[src/rtl/mult_div_unit.sv]
// Iterative 32-bit multiply/divide unit (MULT/MULTU/DIV/DIVU) owning the HI/LO registers.
// Optional MTHI/MTLO write port enabled by defining MDU_HILO_WRITE_EN.
module mult_div_unit #(
    parameter int WIDTH = 32,
    parameter int CNT_W = 6
) (
    input  logic             clk,
    input  logic             rst_n,
    input  logic             start,
    input  logic [1:0]       op,
    input  logic [WIDTH-1:0] A,
    input  logic [WIDTH-1:0] B,
`ifdef MDU_HILO_WRITE_EN
    input  logic [1:0]       hilo_we,
    input  logic [WIDTH-1:0] hilo_wdata,
`endif
    output logic             busy,
    output logic             done,
    output logic             div_by_zero,
    output logic [WIDTH-1:0] hi,
    output logic [WIDTH-1:0] lo
);

    localparam logic [1:0] OP_MULT  = 2'b00;
    localparam logic [1:0] OP_MULTU = 2'b01;
    localparam logic [1:0] OP_DIV   = 2'b10;
    localparam logic [1:0] OP_DIVU  = 2'b11;

    typedef enum logic [1:0] {
        ST_IDLE = 2'b00,
        ST_RUN  = 2'b01,
        ST_SIGN = 2'b10
    } state_t;

    state_t             state_r;
    logic [1:0]         op_r;
    logic [CNT_W-1:0]   count_r;
    logic [WIDTH-1:0]   a_r;
    logic               a_neg_r;
    logic               b_neg_r;
    logic               b_zero_r;
    logic [WIDTH-1:0]   opd_r;
    logic [WIDTH-1:0]   acc_r;
    logic [WIDTH-1:0]   q_r;

    logic [WIDTH:0]     mul_sum_s;
    logic [WIDTH:0]     div_shift_s;
    logic [WIDTH:0]     div_diff_s;
    logic [2*WIDTH-1:0] prod_s;
    logic [2*WIDTH-1:0] res_prod_s;
    logic [WIDTH-1:0]   res_quot_s;
    logic [WIDTH-1:0]   res_rem_s;

    function automatic logic [WIDTH-1:0] f_neg(input logic [WIDTH-1:0] x);
        return (~x) + WIDTH'(1);
    endfunction

    function automatic logic [2*WIDTH-1:0] f_neg2(input logic [2*WIDTH-1:0] x);
        return (~x) + (2*WIDTH)'(1);
    endfunction

    function automatic logic [WIDTH-1:0] f_mag(input logic [WIDTH-1:0] x, input logic is_signed);
        if (is_signed && x[WIDTH-1]) begin
            return f_neg(x);
        end else begin
            return x;
        end
    endfunction

    // One iteration of shift-add multiply and restoring divide on the magnitudes.
    always_comb begin
        mul_sum_s   = {1'b0, acc_r} + (q_r[0] ? {1'b0, opd_r} : {(WIDTH+1){1'b0}});
        div_shift_s = {acc_r, q_r[WIDTH-1]};
        div_diff_s  = div_shift_s - {1'b0, opd_r};
    end

    // Final sign correction: product sign is sign(A)^sign(B); remainder follows the dividend.
    always_comb begin
        prod_s = {acc_r, q_r};
        if (op_r == OP_MULT && (a_neg_r ^ b_neg_r)) begin
            res_prod_s = f_neg2(prod_s);
        end else begin
            res_prod_s = prod_s;
        end
        if (op_r == OP_DIV && (a_neg_r ^ b_neg_r)) begin
            res_quot_s = f_neg(q_r);
        end else begin
            res_quot_s = q_r;
        end
        if (op_r == OP_DIV && a_neg_r) begin
            res_rem_s = f_neg(acc_r);
        end else begin
            res_rem_s = acc_r;
        end
    end

    // Control FSM, iteration datapath and HI/LO result registers.
    always_ff @(posedge clk) begin
        if (!rst_n) begin
            state_r     <= ST_IDLE;
            op_r        <= 2'b00;
            count_r     <= {CNT_W{1'b0}};
            a_r         <= {WIDTH{1'b0}};
            a_neg_r     <= 1'b0;
            b_neg_r     <= 1'b0;
            b_zero_r    <= 1'b0;
            opd_r       <= {WIDTH{1'b0}};
            acc_r       <= {WIDTH{1'b0}};
            q_r         <= {WIDTH{1'b0}};
            busy        <= 1'b0;
            done        <= 1'b0;
            div_by_zero <= 1'b0;
            hi          <= {WIDTH{1'b0}};
            lo          <= {WIDTH{1'b0}};
        end else begin
            done        <= 1'b0;
            div_by_zero <= 1'b0;
            case (state_r)
                ST_IDLE: begin
                    if (start) begin
                        state_r  <= ST_RUN;
                        busy     <= 1'b1;
                        op_r     <= op;
                        count_r  <= {CNT_W{1'b0}};
                        a_r      <= A;
                        a_neg_r  <= ~op[0] & A[WIDTH-1];
                        b_neg_r  <= ~op[0] & B[WIDTH-1];
                        b_zero_r <= (B == {WIDTH{1'b0}});
                        acc_r    <= {WIDTH{1'b0}};
                        // Divide walks the dividend through q_r; multiply walks the multiplier.
                        if (op[1]) begin
                            opd_r <= f_mag(B, ~op[0]);
                            q_r   <= f_mag(A, ~op[0]);
                        end else begin
                            opd_r <= f_mag(A, ~op[0]);
                            q_r   <= f_mag(B, ~op[0]);
                        end
                    end else begin
`ifdef MDU_HILO_WRITE_EN
                        if (hilo_we[1]) begin
                            hi <= hilo_wdata;
                        end
                        if (hilo_we[0]) begin
                            lo <= hilo_wdata;
                        end
`endif
                        state_r <= ST_IDLE;
                    end
                end
                ST_RUN: begin
                    if (op_r[1]) begin
                        if (!div_diff_s[WIDTH]) begin
                            acc_r <= div_diff_s[WIDTH-1:0];
                            q_r   <= {q_r[WIDTH-2:0], 1'b1};
                        end else begin
                            acc_r <= div_shift_s[WIDTH-1:0];
                            q_r   <= {q_r[WIDTH-2:0], 1'b0};
                        end
                    end else begin
                        acc_r <= mul_sum_s[WIDTH:1];
                        q_r   <= {mul_sum_s[0], q_r[WIDTH-1:1]};
                    end
                    count_r <= count_r + CNT_W'(1);
                    if (count_r == CNT_W'(WIDTH-1)) begin
                        state_r <= ST_SIGN;
                    end else begin
                        state_r <= ST_RUN;
                    end
                end
                ST_SIGN: begin
                    case (op_r)
                        OP_MULT, OP_MULTU: begin
                            hi <= res_prod_s[2*WIDTH-1:WIDTH];
                            lo <= res_prod_s[WIDTH-1:0];
                        end
                        OP_DIV, OP_DIVU: begin
                            if (b_zero_r) begin
                                hi          <= a_r;
                                lo          <= {WIDTH{1'b1}};
                                div_by_zero <= 1'b1;
                            end else begin
                                hi <= res_rem_s;
                                lo <= res_quot_s;
                            end
                        end
                        default: begin
                            hi <= hi;
                            lo <= lo;
                        end
                    endcase
                    done    <= 1'b1;
                    busy    <= 1'b0;
                    state_r <= ST_IDLE;
                end
                default: begin
                    state_r <= ST_IDLE;
                    busy    <= 1'b0;
                end
            endcase
        end
    end

endmodule

[config.mk]
export PLATFORM = asap7
export DESIGN_NAME = mult_div_unit
export DESIGN_NICKNAME = d
export VERILOG_FILES = /design/src/rtl/mult_div_unit.sv
export SDC_FILE = /design/constraint.sdc
export NUM_CORES = 1
export LEC_CHECK = 0
export ABC_AREA = 1
export ABC_CLOCK_PERIOD_IN_PS = 520
export BUFFER_PORTS_ARGS = -buffer_cell BUFx2_ASAP7_75t_R
export CORE_MARGIN = 1.5
export CORE_UTILIZATION = 35
export CORNER = TC
export DETAILED_ROUTE_END_ITERATION = 10
export PLACE_DENSITY_LB_ADDON = 0.1
export SYNTH_ARGS = -nofsm -noshare
export SYNTH_HDL_FRONTEND = slang
export SYNTH_SLANG_ARGS = --single-unit
export TNS_END_PERCENT = 100
[constraint.sdc]
# times in ps, capacitances in fF
create_clock -name clk -period 520 [get_ports clk]
set_input_delay 52 -clock clk [delete_from_list [all_inputs] [get_ports clk]]
set_output_delay 52 -clock clk [all_outputs]
set_load 1 [all_outputs]
======== Word level (Yosys, flattened, before mapping) ========
Index checks and enable logic that the tools add are counted.
storage, ports and cells
  register bits ........................... 208
  latch bits .............................. 0
  memory bits (writable) .................. 0
  ROM bits ................................ 0
  bits of input ports ..................... 69
  output and inout bits ................... 67
  memories kept ........................... 0
cells by class
  $add $sub $neg .......................... 8
  multipliers ............................. 0
  div/mod/pow operators ................... 0
  magnitude comparators ................... 0
  equality and inequality tests ........... 7
  shift operators ......................... 0
  muxes and demuxes ....................... 29
  bitwise operators ....................... 10
  reduce and logical (&&, ||, !) cells .... 15
operators with widths
  kind                                                 count
  2-to-1 mux 32 bit                                    14
  case mux 32 bit (2 select lines)                     4
  adder 32 x 1 -> 32 bit, second input constant        4
  inverter 32 bit                                      4
  adder 64 x 1 -> 64 bit, second input constant        1
  2-to-1 mux 64 bit                                    1
  inverter 64 bit                                      1
  adder 32 x 32 -> 33 bit                              1
  subtractor 33 x 32 -> 33 bit                         1
  zero test 32 bit                                     1
  case mux 6 bit (2 select lines)                      1
  adder 6 x 1 -> 6 bit, second input constant          1
  equality test 2 bit, second input constant           3
  equality test 6 x 5 -> 1 bit, second input constant  1
  2-to-1 mux 6 bit                                     1
  AND reduction 2 bit                                  3
  logical AND 1 bit                                    5
  2-to-1 mux 1 bit                                     5
  equality test 2 x 1 -> 1 bit, second input constant  2
  zero test 2 bit                                      2
  case mux 2 bit (2 select lines)                      1
  OR reduction 2 bit                                   2
  AND reduction 3 bit                                  1
  bitwise AND 1 bit                                    2
  6 further kinds                                      7

======== Depth between registers and ports, before layout ========
Gate-level depths: netlist of the first run.
  word-level depth ........................ 6
  depth in mapped cells ................... 18

======== Least setup slack after synthesis of the first run ========
Ideal clock, no wire load.
  kind .................................... register -> register
  start point ............................. register acc_r[0]
  end point ............................... register acc_r[27]
  library setup time ...................... 21.5 ps
  data arrival time ....................... 388.8 ps
  setup slack ............................. 109.7 ps
  cell stages (with the launch flop) ...... 15
  path buffers ............................ 1
  cells stage by stage .................... DFFHQNx1 INVx1 BUFx2 NAND2x1 FAx1 AOI211x1 NOR2x1 NAND3x1 NAND2x1 NAND2x1 INVx1 OAI21x1 AOI21x1 OAI21x1 AOI21x1
between the ends
  cells in the longest elaborated chain, start to end .. 4
RTL lines
  what                                RTL line  RTL
  start, declared                     43        logic [WIDTH-1:0] acc_r;
  start signal, assigned              108       acc_r <= {WIDTH{1'b0}};
  start signal, assigned              129       acc_r <= {WIDTH{1'b0}};
  start signal, assigned              153       acc_r <= div_diff_s[WIDTH-1:0];
  subtractor 33 x 32 -> 33 bit        74        div_diff_s = div_shift_s - {1'b0, opd_r};
  2-to-1 mux 32 bit                   152       if (!div_diff_s[WIDTH]) begin
  2-to-1 mux 32 bit *                 151       if (op_r[1]) begin
  case mux 32 bit (2 select lines) *  118       case (state_r)
Every way passes the cells marked *; elsewhere a longest branch is shown, timed or not.
A chain may end at the register's enable or synchronous reset.

======== Worst setup path after layout of the first run ========
  start point ............................. register q_r[0]
  end point ............................... register acc_r[26]
between the ends
  cells in the longest elaborated chain, start to end .. 4
RTL lines
  what                              RTL line  RTL
  start, declared                   44        logic [WIDTH-1:0] q_r;
  start signal, assigned            109       q_r <= {WIDTH{1'b0}};
  start signal, assigned            133       q_r <= f_mag(A, ~op[0]);
  start signal, assigned            136       q_r <= f_mag(B, ~op[0]);
  2-to-1 mux 32 bit                 72        mul_sum_s = {1'b0, acc_r} + (q_r[0] ? {1'b0, opd_r} : {(WIDTH+1){1'b0}});
  adder 32 x 32 -> 33 bit           72
  2-to-1 mux 32 bit                 151
  case mux 32 bit (2 select lines)  118
  end signal, assigned              153
  end signal, assigned              156       acc_r <= div_shift_s[WIDTH-1:0];
  end signal, assigned              160       acc_r <= mul_sum_s[WIDTH:1];
Every way passes these cells.

==> results.cfg, run 1 <==
[run_status]
outcome = finished clean

[routing]
drtIter0Drc = 301
dr_wl_m4_um = 919
routed-via-count = 28816
vias_per_cell = 8.013
drt-m2-wl_um = 5068
drc_errors = 0
drtAntennaViolNets = 0
routed_wl_um = 11560
wl_m3_um = 5384
wl_per_cell_um = 3.216
dr.pass1.iters = 5
top_layer = M5

[final_layout]
post-route-util_pct = 37.44
mostFrequentLayoutCell = INVx1
fin_nets = 3366
area_delta_synth_final_pct = 5.803
final_cell_mix = INVx1, NAND2x1, AOI21x1
layout-drive-gt1-share_pct = 24.78
diodes = 0
final_cell_area_um2 = 369.8

[sta]
fmax_mhz = 2145
tightest_slew_ps = 274.2
period_share_pct = 89.66
fin_ws_ps = 53.76
whs_ps = 6.822
slew_viol_final = 0
max-slew-margin-rel_pct = 14.32
hold_viol = 0
setup_viol = 0
rsz0062_at_grt = false
setup_tns_ps = 0
fin_worst_skew_ps = 10.79
fin_crit_ps = 466.2

[clocking]
clk_path_buf_depth = 3
cts_setup_buffers = 0
h-tree-depth = 1
clkTransAtPathRegs_ps = 16
numCtsBuffers = 16
clkLatencyLatePin_ps = 91
cts_root_buffer = BUFx8
cts_sinks = 208
cts_tree = built

[min_path]
hold_depth = 3
hold-path-endpoint = a_r[26]$_SDFFE_PN0P_
hp-class = in -> reg
worstHoldStart = A[26]

[synth]
yosysWarnings = 1
netlist_instances = 3220
synth_top_area_share_pct = 17.36
syn_area_um2 = 349.5
ys.flop_type = DFFHQNx1
synth_seq_area_share_pct = 17.36
async_flop_share_pct = 0
syn_area_per_cell_um2 = 0.1085
ys_top_cells_by_area = DFFHQNx1, AOI21x1, NAND2x1
synth_top_area_cell = DFFHQNx1
ys_ff_latch = 208
ys_types = 44
postSynthNetCount = 3291

[global_route]
grtUsageTotal_pct = 11.20
grt_max_degree = 112
grt_overflow = 0
grt_first_pass_wirelength_um = 16370
first_global_vias = 25225

[placement]
gp_congestion = 0.6605
place_area_um2 = 359.7
place_hpwl_um = 9322
port_buffers = 135
post-place-ws_ps = 69.70

[critical_path]
crit_type = reg -> reg
path_max_fanout = 47
cp_data_required_time_ps = 590
cpMostUsedCell = NAND2x1
crit_start = q_r[0]$_SDFFE_PN0P_
start_kind = flip-flop
reg2reg_to = acc_r[26]$_SDFFE_PN0P_
slowest_stage = DFFHQNx2
cp_num_buf_inv = 3
cpPeakStageDelay_ps = 77
end_kind = flip-flop
regToRegStartpoint = q_r[0]$_SDFFE_PN0P_
reg2reg_depth = 14
r2r_slack_ps = 54
worstPathCellList = BUFx6f -> OR3x1 -> NAND2x1 -> INVx1 -> NAND2x1 -> NOR2x1 -> NAND2x1 -> OR2x2 -> NOR2x1 -> INVx1 -> NAND3x1 -> AOI21x1 -> OAI21x1 -> AOI21x1
arrival_ps = 536
cpLargestDelayFamily = simple AND/OR/NAND/NOR gates

[pwr]
pwr_density_cell_mw_per_mm2 = 4556
leakagePower_nw = 351.0
vdd_drop_max_mv = 2.028

[die]
ios = 136
fp.dieArea_mm2 = 0.001197
fp.coreArea_um2 = 987.7
chipHeight_um = 34.60
start_util_pct = 35.38
die_w_um = 34.60
placementRows = 116

[flow_run]
cap_violations = 0
## Yosys cell counts (all sizes together) (5+ instances only)
library cell / n
INV: 424
NAND2: 391
AOI21: 350
NOR2: 329
AO21: 260
OAI21: 252
DFFHQN: 208
BUF: 204
OA21: 156
XOR2: 121
AND2: 118
AND3: 87
OR3: 72
AO22: 46
NAND3: 38
XNOR2: 31
OA211: 25
AOI221: 23
AND4: 21
NOR3: 12
OR2: 8
AO32: 7
AOI22: 6
OA22: 6
OAI22: 6
OR4: 5
## state kept, by name, indices dropped and copies added, names as in the netlist
signal / cells
count_r: 6
b_zero_r: 1
a_r: 32
busy: 1
q_r: 32
div_by_zero: 1
opd_r: 32
hi: 32
b_neg_r: 1
a_neg_r: 1
state_r: 2
acc_r: 32
op_r: 2
done: 1
lo: 32
## cell families (layout without fill, tap and decap cells)
| family | Yosys count | in the layout | synth area share [%] |
|---|---|---|---|
| adders and majority gates | 3 | 3 | 0.1544 |
| DFF | 208 | 208 | 17.36 |
| and+or+nand+nor | 1084 | 1084 | 28.90 |
| buffers and inverters | 628 | 713 | 10.19 |
| xor gates and xnor gates | 152 | 152 | 6.984 |
| AOI/OAI and AO/OA | 1145 | 1145 | 36.41 |
## how the worst max path moves through the flow
stage / to / cells after the start
floorplan: acc_r[27]$_SDFFE_PN0P_ / 14
global placement: acc_r[16]$_SDFFE_PN0P_ / 15
detailed placement: acc_r[18]$_SDFFE_PN0P_ / 12
CTS: acc_r[3]$_SDFFE_PN0P_ / 15
global route: acc_r[26]$_SDFFE_PN0P_ / 14
finish: acc_r[26]$_SDFFE_PN0P_ / 14
## routing by layer
metal / vias to the layer above / global-route usage [%]
M7: - / 0
M4: 160 / 2.443
M6: 0 / 0
M5: 0 / 1.294
M1: 10761 / -
M3: 1596 / 22.01
M2: 16299 / 28.54
## area by class of cell
| class | instances | area, um^2 |
|---|---|---|
| clock inverter | 6 | 1.079 |
| tap | 291 | 8.486 |
| inverter | 424 | 19.04 |
| sequential | 208 | 60.70 |
| clock buffer | 22 | 5.963 |
| timing repair buffer | 261 | 21.29 |
| multi-input combinational | 2384 | 253.2 |
| fill | 5129 | 617.9 |
## metrics by stage
step | power [mW] | cells
after floorplan | 1.125 | 3220
after global placement | 1.228 | 3532
after detailed placement | 1.229 | 3532
after CTS | 1.685 | 3595
after global routing | 1.732 | 3596
final | 1.685 | 3596
## worst min-delay path: stages
cell and delay (ps):
BUFx2 15, BUFx2 22, AO22x1 21
## power breakdown
part	internal (mW)	leakage, nW	switching, mW
sequential	0.503	46.3	0.0355
clock	0.249	10.1	0.211
combinational	0.260	295	0.426
## timing repair
item,in CTS,in global routing
hold buffers,35,0
hold endpoints to repair,32,0
resized for setup,0,0
(Power assumes the default switching activity.)
==> run 2, diff against run 1 <==
ABC_AREA = unset   (was 1)
ABC_CLOCK_PERIOD_IN_PS = 410   (was 520)
HOLD_SLACK_MARGIN = 3.0   (was unset)
clock period = 410 ps   (was 520 ps; I/O delays follow)
==> results.cfg, run 2 <==
[pwr]
swShare_pct = 33.22
vdd_drop_max_mv = 3.882
clkPwrFrac_pct = 26.7
power_frac_comb_pct = 43.9
pwr_density_cell_mw_per_mm2 = 6281
power_switching_uw = 761.7
internal-power_mw = 1.531
leakagePower_nw = 400.5
total_power_mw = 2.293
pwr-share-seq_pct = 29.4

[critical_path]
cp_data_required_time_ps = 481
worstPathCellList = OR3x1 -> FAx1 -> INVx1 -> AO21x1 -> AO221x1 -> AO21x1 -> AO21x2 -> OA211x2 -> OR4x1 -> NAND2x1 -> AO221x1 -> AO32x1
r2r_slack_ps = -67
slowest_stage = DFFHQNx3
start_kind = flip-flop
end_kind = flip-flop
path_max_fanout = 4
arrival_ps = 548
regToRegStartpoint = q_r[0]$_SDFFE_PN0P_
reg2reg_depth = 12
reg2reg_to = acc_r[31]$_SDFFE_PN0P_
crit_type = reg -> reg
cpPeakStageDelay_ps = 76

[clocking]
numCtsBuffers = 16
clkLatencyLatePin_ps = 90
cts_root_buffer = BUFx8
cts_tree = built
clk_path_buf_depth = 3
h-tree-depth = 1
cts_sinks = 208
clkTransAtPathRegs_ps = 16

[synth]
synth_top_area_share_pct = 20.04
ys_ff_latch = 208
async_flop_share_pct = 0
ys_types = 39
netlist_top_cells_count = XNOR2x2, BUFx2, DFFHQNx1
synth_seq_area_share_pct = 20.04
syn_area_per_cell_um2 = 0.1171
syn_area_um2 = 302.7
ys_top_cells_by_area = DFFHQNx1, XNOR2x2, OA211x2
netlist_instances = 2585
yosysWarnings = 1
synth_top_area_cell = DFFHQNx1
ys.flop_type = DFFHQNx1
yosys.cell_count.top_type = XNOR2x2
postSynthNetCount = 2656

[global_route]
grt-busiest-layer = M2
use_m2_pct = 27.54
grt_first_pass_wirelength_um = 14490
grt_overflow = 0
grt_max_degree = 99
first_global_vias = 23589
m3_usage_pct = 23.59
grtUsageTotal_pct = 11.22
grt_use_m4_pct = 1.597

[sta]
fin_crit_ps = 476.9
fin_worst_skew_ps = 9.486
fin_ws_ps = -66.89
max-slew-margin-rel_pct = 41.08
tightest_slew_ps = 188.6
rsz0062_at_grt = true
period_share_pct = 116.3
setup_viol = 62
slew_viol_final = 0
fmax_mhz = 2097
hold_viol = 0

[die]
start_util_pct = 35.33
die_w_um = 32.41
ios = 136
chipHeight_um = 32.41
fp.dieArea_mm2 = 0.001050
fp.coreArea_um2 = 856.6
placementRows = 108

[routing]
routed_wl_um = 10160
wl_per_cell_um = 3.038
dr.pass1.iters = 5
drtIter0Drc = 505
routed-via-count = 26952
vias_per_cell = 8.062
drc_errors = 0
drtAntennaViolNets = 0

[final_layout]
final_cells = 3343
area_delta_synth_final_pct = 20.61
diodes = 0
mostFrequentLayoutCell = BUFx3
final_cell_mix = BUFx3, XNOR2x2, DFFHQNx1
layout-drive-gt1-share_pct = 55.18
fin_nets = 3133

[min_path]
hold_depth = 4
worstHoldStart = B[16]
hp-class = in -> reg
hold-path-endpoint = q_r[16]$_SDFFE_PN0P_

[run_status]
violations = setup timing
outcome = finished, violations left

[placement]
post-place-ws_ps = -76.83
gp_congestion = 0.6018
port_buffers = 135
dp.cells = 3267
place_hpwl_um = 7975

[flow_run]
cap_violations = 0
run 2: cell types whose count changed after synthesis, moves of 70 or more:
| cell | previous run | this run |
|---|---|---|
| OA211x2 | 25 | 199 |
| AOI21x1 | 350 | 42 |
| XOR2x2 | 121 | 34 |
| OAI21x1 | 252 | 38 |
| NAND2x1 | 371 | 182 |
| NOR2x1 | 317 | 91 |
| XNOR2x2 | 29 | 253 |
| AO21x1 | 260 | 190 |
| INVx1 | 399 | 199 |
run 2: repair_timing:
| action | in CTS | in global routing |
|---|---|---|
| gates resized for setup | 28 | 16 |
| setup buffers | 14 | 9 |
| setup endpoints to repair | 66 | 64 |
| gates cloned | 2 | 0 |
| hold endpoints to repair | 24 | 0 |
| pin swaps | 31 | 20 |
| hold buffers | 23 | 0 |
run 2: logic make-up after synthesis:
group | share of synthesized area, %
buffers and inverters | 8.102
flip-flops | 20.04
AND/OR/NAND/NOR | 24.68
AO/OA/AOI/OAI | 30.58
XOR/XNOR | 15.21
adder cells (fa/ha/maj) | 1.392
run 2: area by class of cell:
cell class,instances,area (um^2)
Multi-Input combinational cell,1961,219.4
Fill cell,4623,491.5
Clock buffer,24,6.648
Clock inverter,4,0.8602
Sequential cell,208,60.70
Tap cell,271,7.902
Timing Repair Buffer,675,60.74
Inverter,200,8.821
run 2: critical path: cells and delay by family, from the launching register on:
| family | cells | cell delay, ps |
|---|---|---|
| compound gates | 7 | 209 |
| flops | 1 | 76 |
| fa+ha+maj | 1 | 36 |
| simple gates | 3 | 110 |
| buf+inv | 1 | 27 |
run 2: stage by stage:
step                setup TNS (ps)  cell area, um^2  hold slack [ps]  util (%)
finish                       -2246            365.1            9.124     42.62
global route                 -2876            365.1            4.978     42.62
CTS                          -1570            363.6            4.210     42.44
detailed placement           -3351            351.0            66.70     40.98
global placement             -3155            351.0            66.84     40.98
floorplan                    -2096            303.9            60.40         -
run 2: how the worst max path moves through the flow:
stage | to | from | slack (ps) | depth (start not counted)
finish | acc_r[31]$_SDFFE_PN0P_ | q_r[0]$_SDFFE_PN0P_ | -67 | 12
global route | acc_r[31]$_SDFFE_PN0P_ | q_r[0]$_SDFFE_PN0P_ | -80 | 12
CTS | acc_r[31]$_SDFFE_PN0P_ | q_r[0]$_SDFFE_PN0P_ | -63 | 12
detailed placement | q_r[27]$_SDFFE_PN0P_ | A[4] | -77 | 12
global placement | q_r[26]$_SDFFE_PN0P_ | A[4] | -75 | 12
floorplan | acc_r[31]$_SDFFE_PN0P_ | q_r[0]$_SDFFE_PN0P_ | -148 | 18
run 2: routing by layer:
layer,vias to the layer above,routed length (um)
M7,-,0
M6,0,0
M5,2,171
M4,157,681
M3,1346,4995
M2,15397,4308
M1,10050,-
run 2: power by group through the flow:
| stage | clock network (mW) | registers, mW | logic, mW |
|---|---|---|---|
| floorplan | 0 | 0.690 | 0.712 |
| global placement | 0 | 0.695 | 0.964 |
| detailed placement | 0 | 0.694 | 0.967 |
| CTS | 0.615 | 0.676 | 0.992 |
| global route | 0.633 | 0.677 | 1.04 |
| finish | 0.611 | 0.675 | 1.01 |
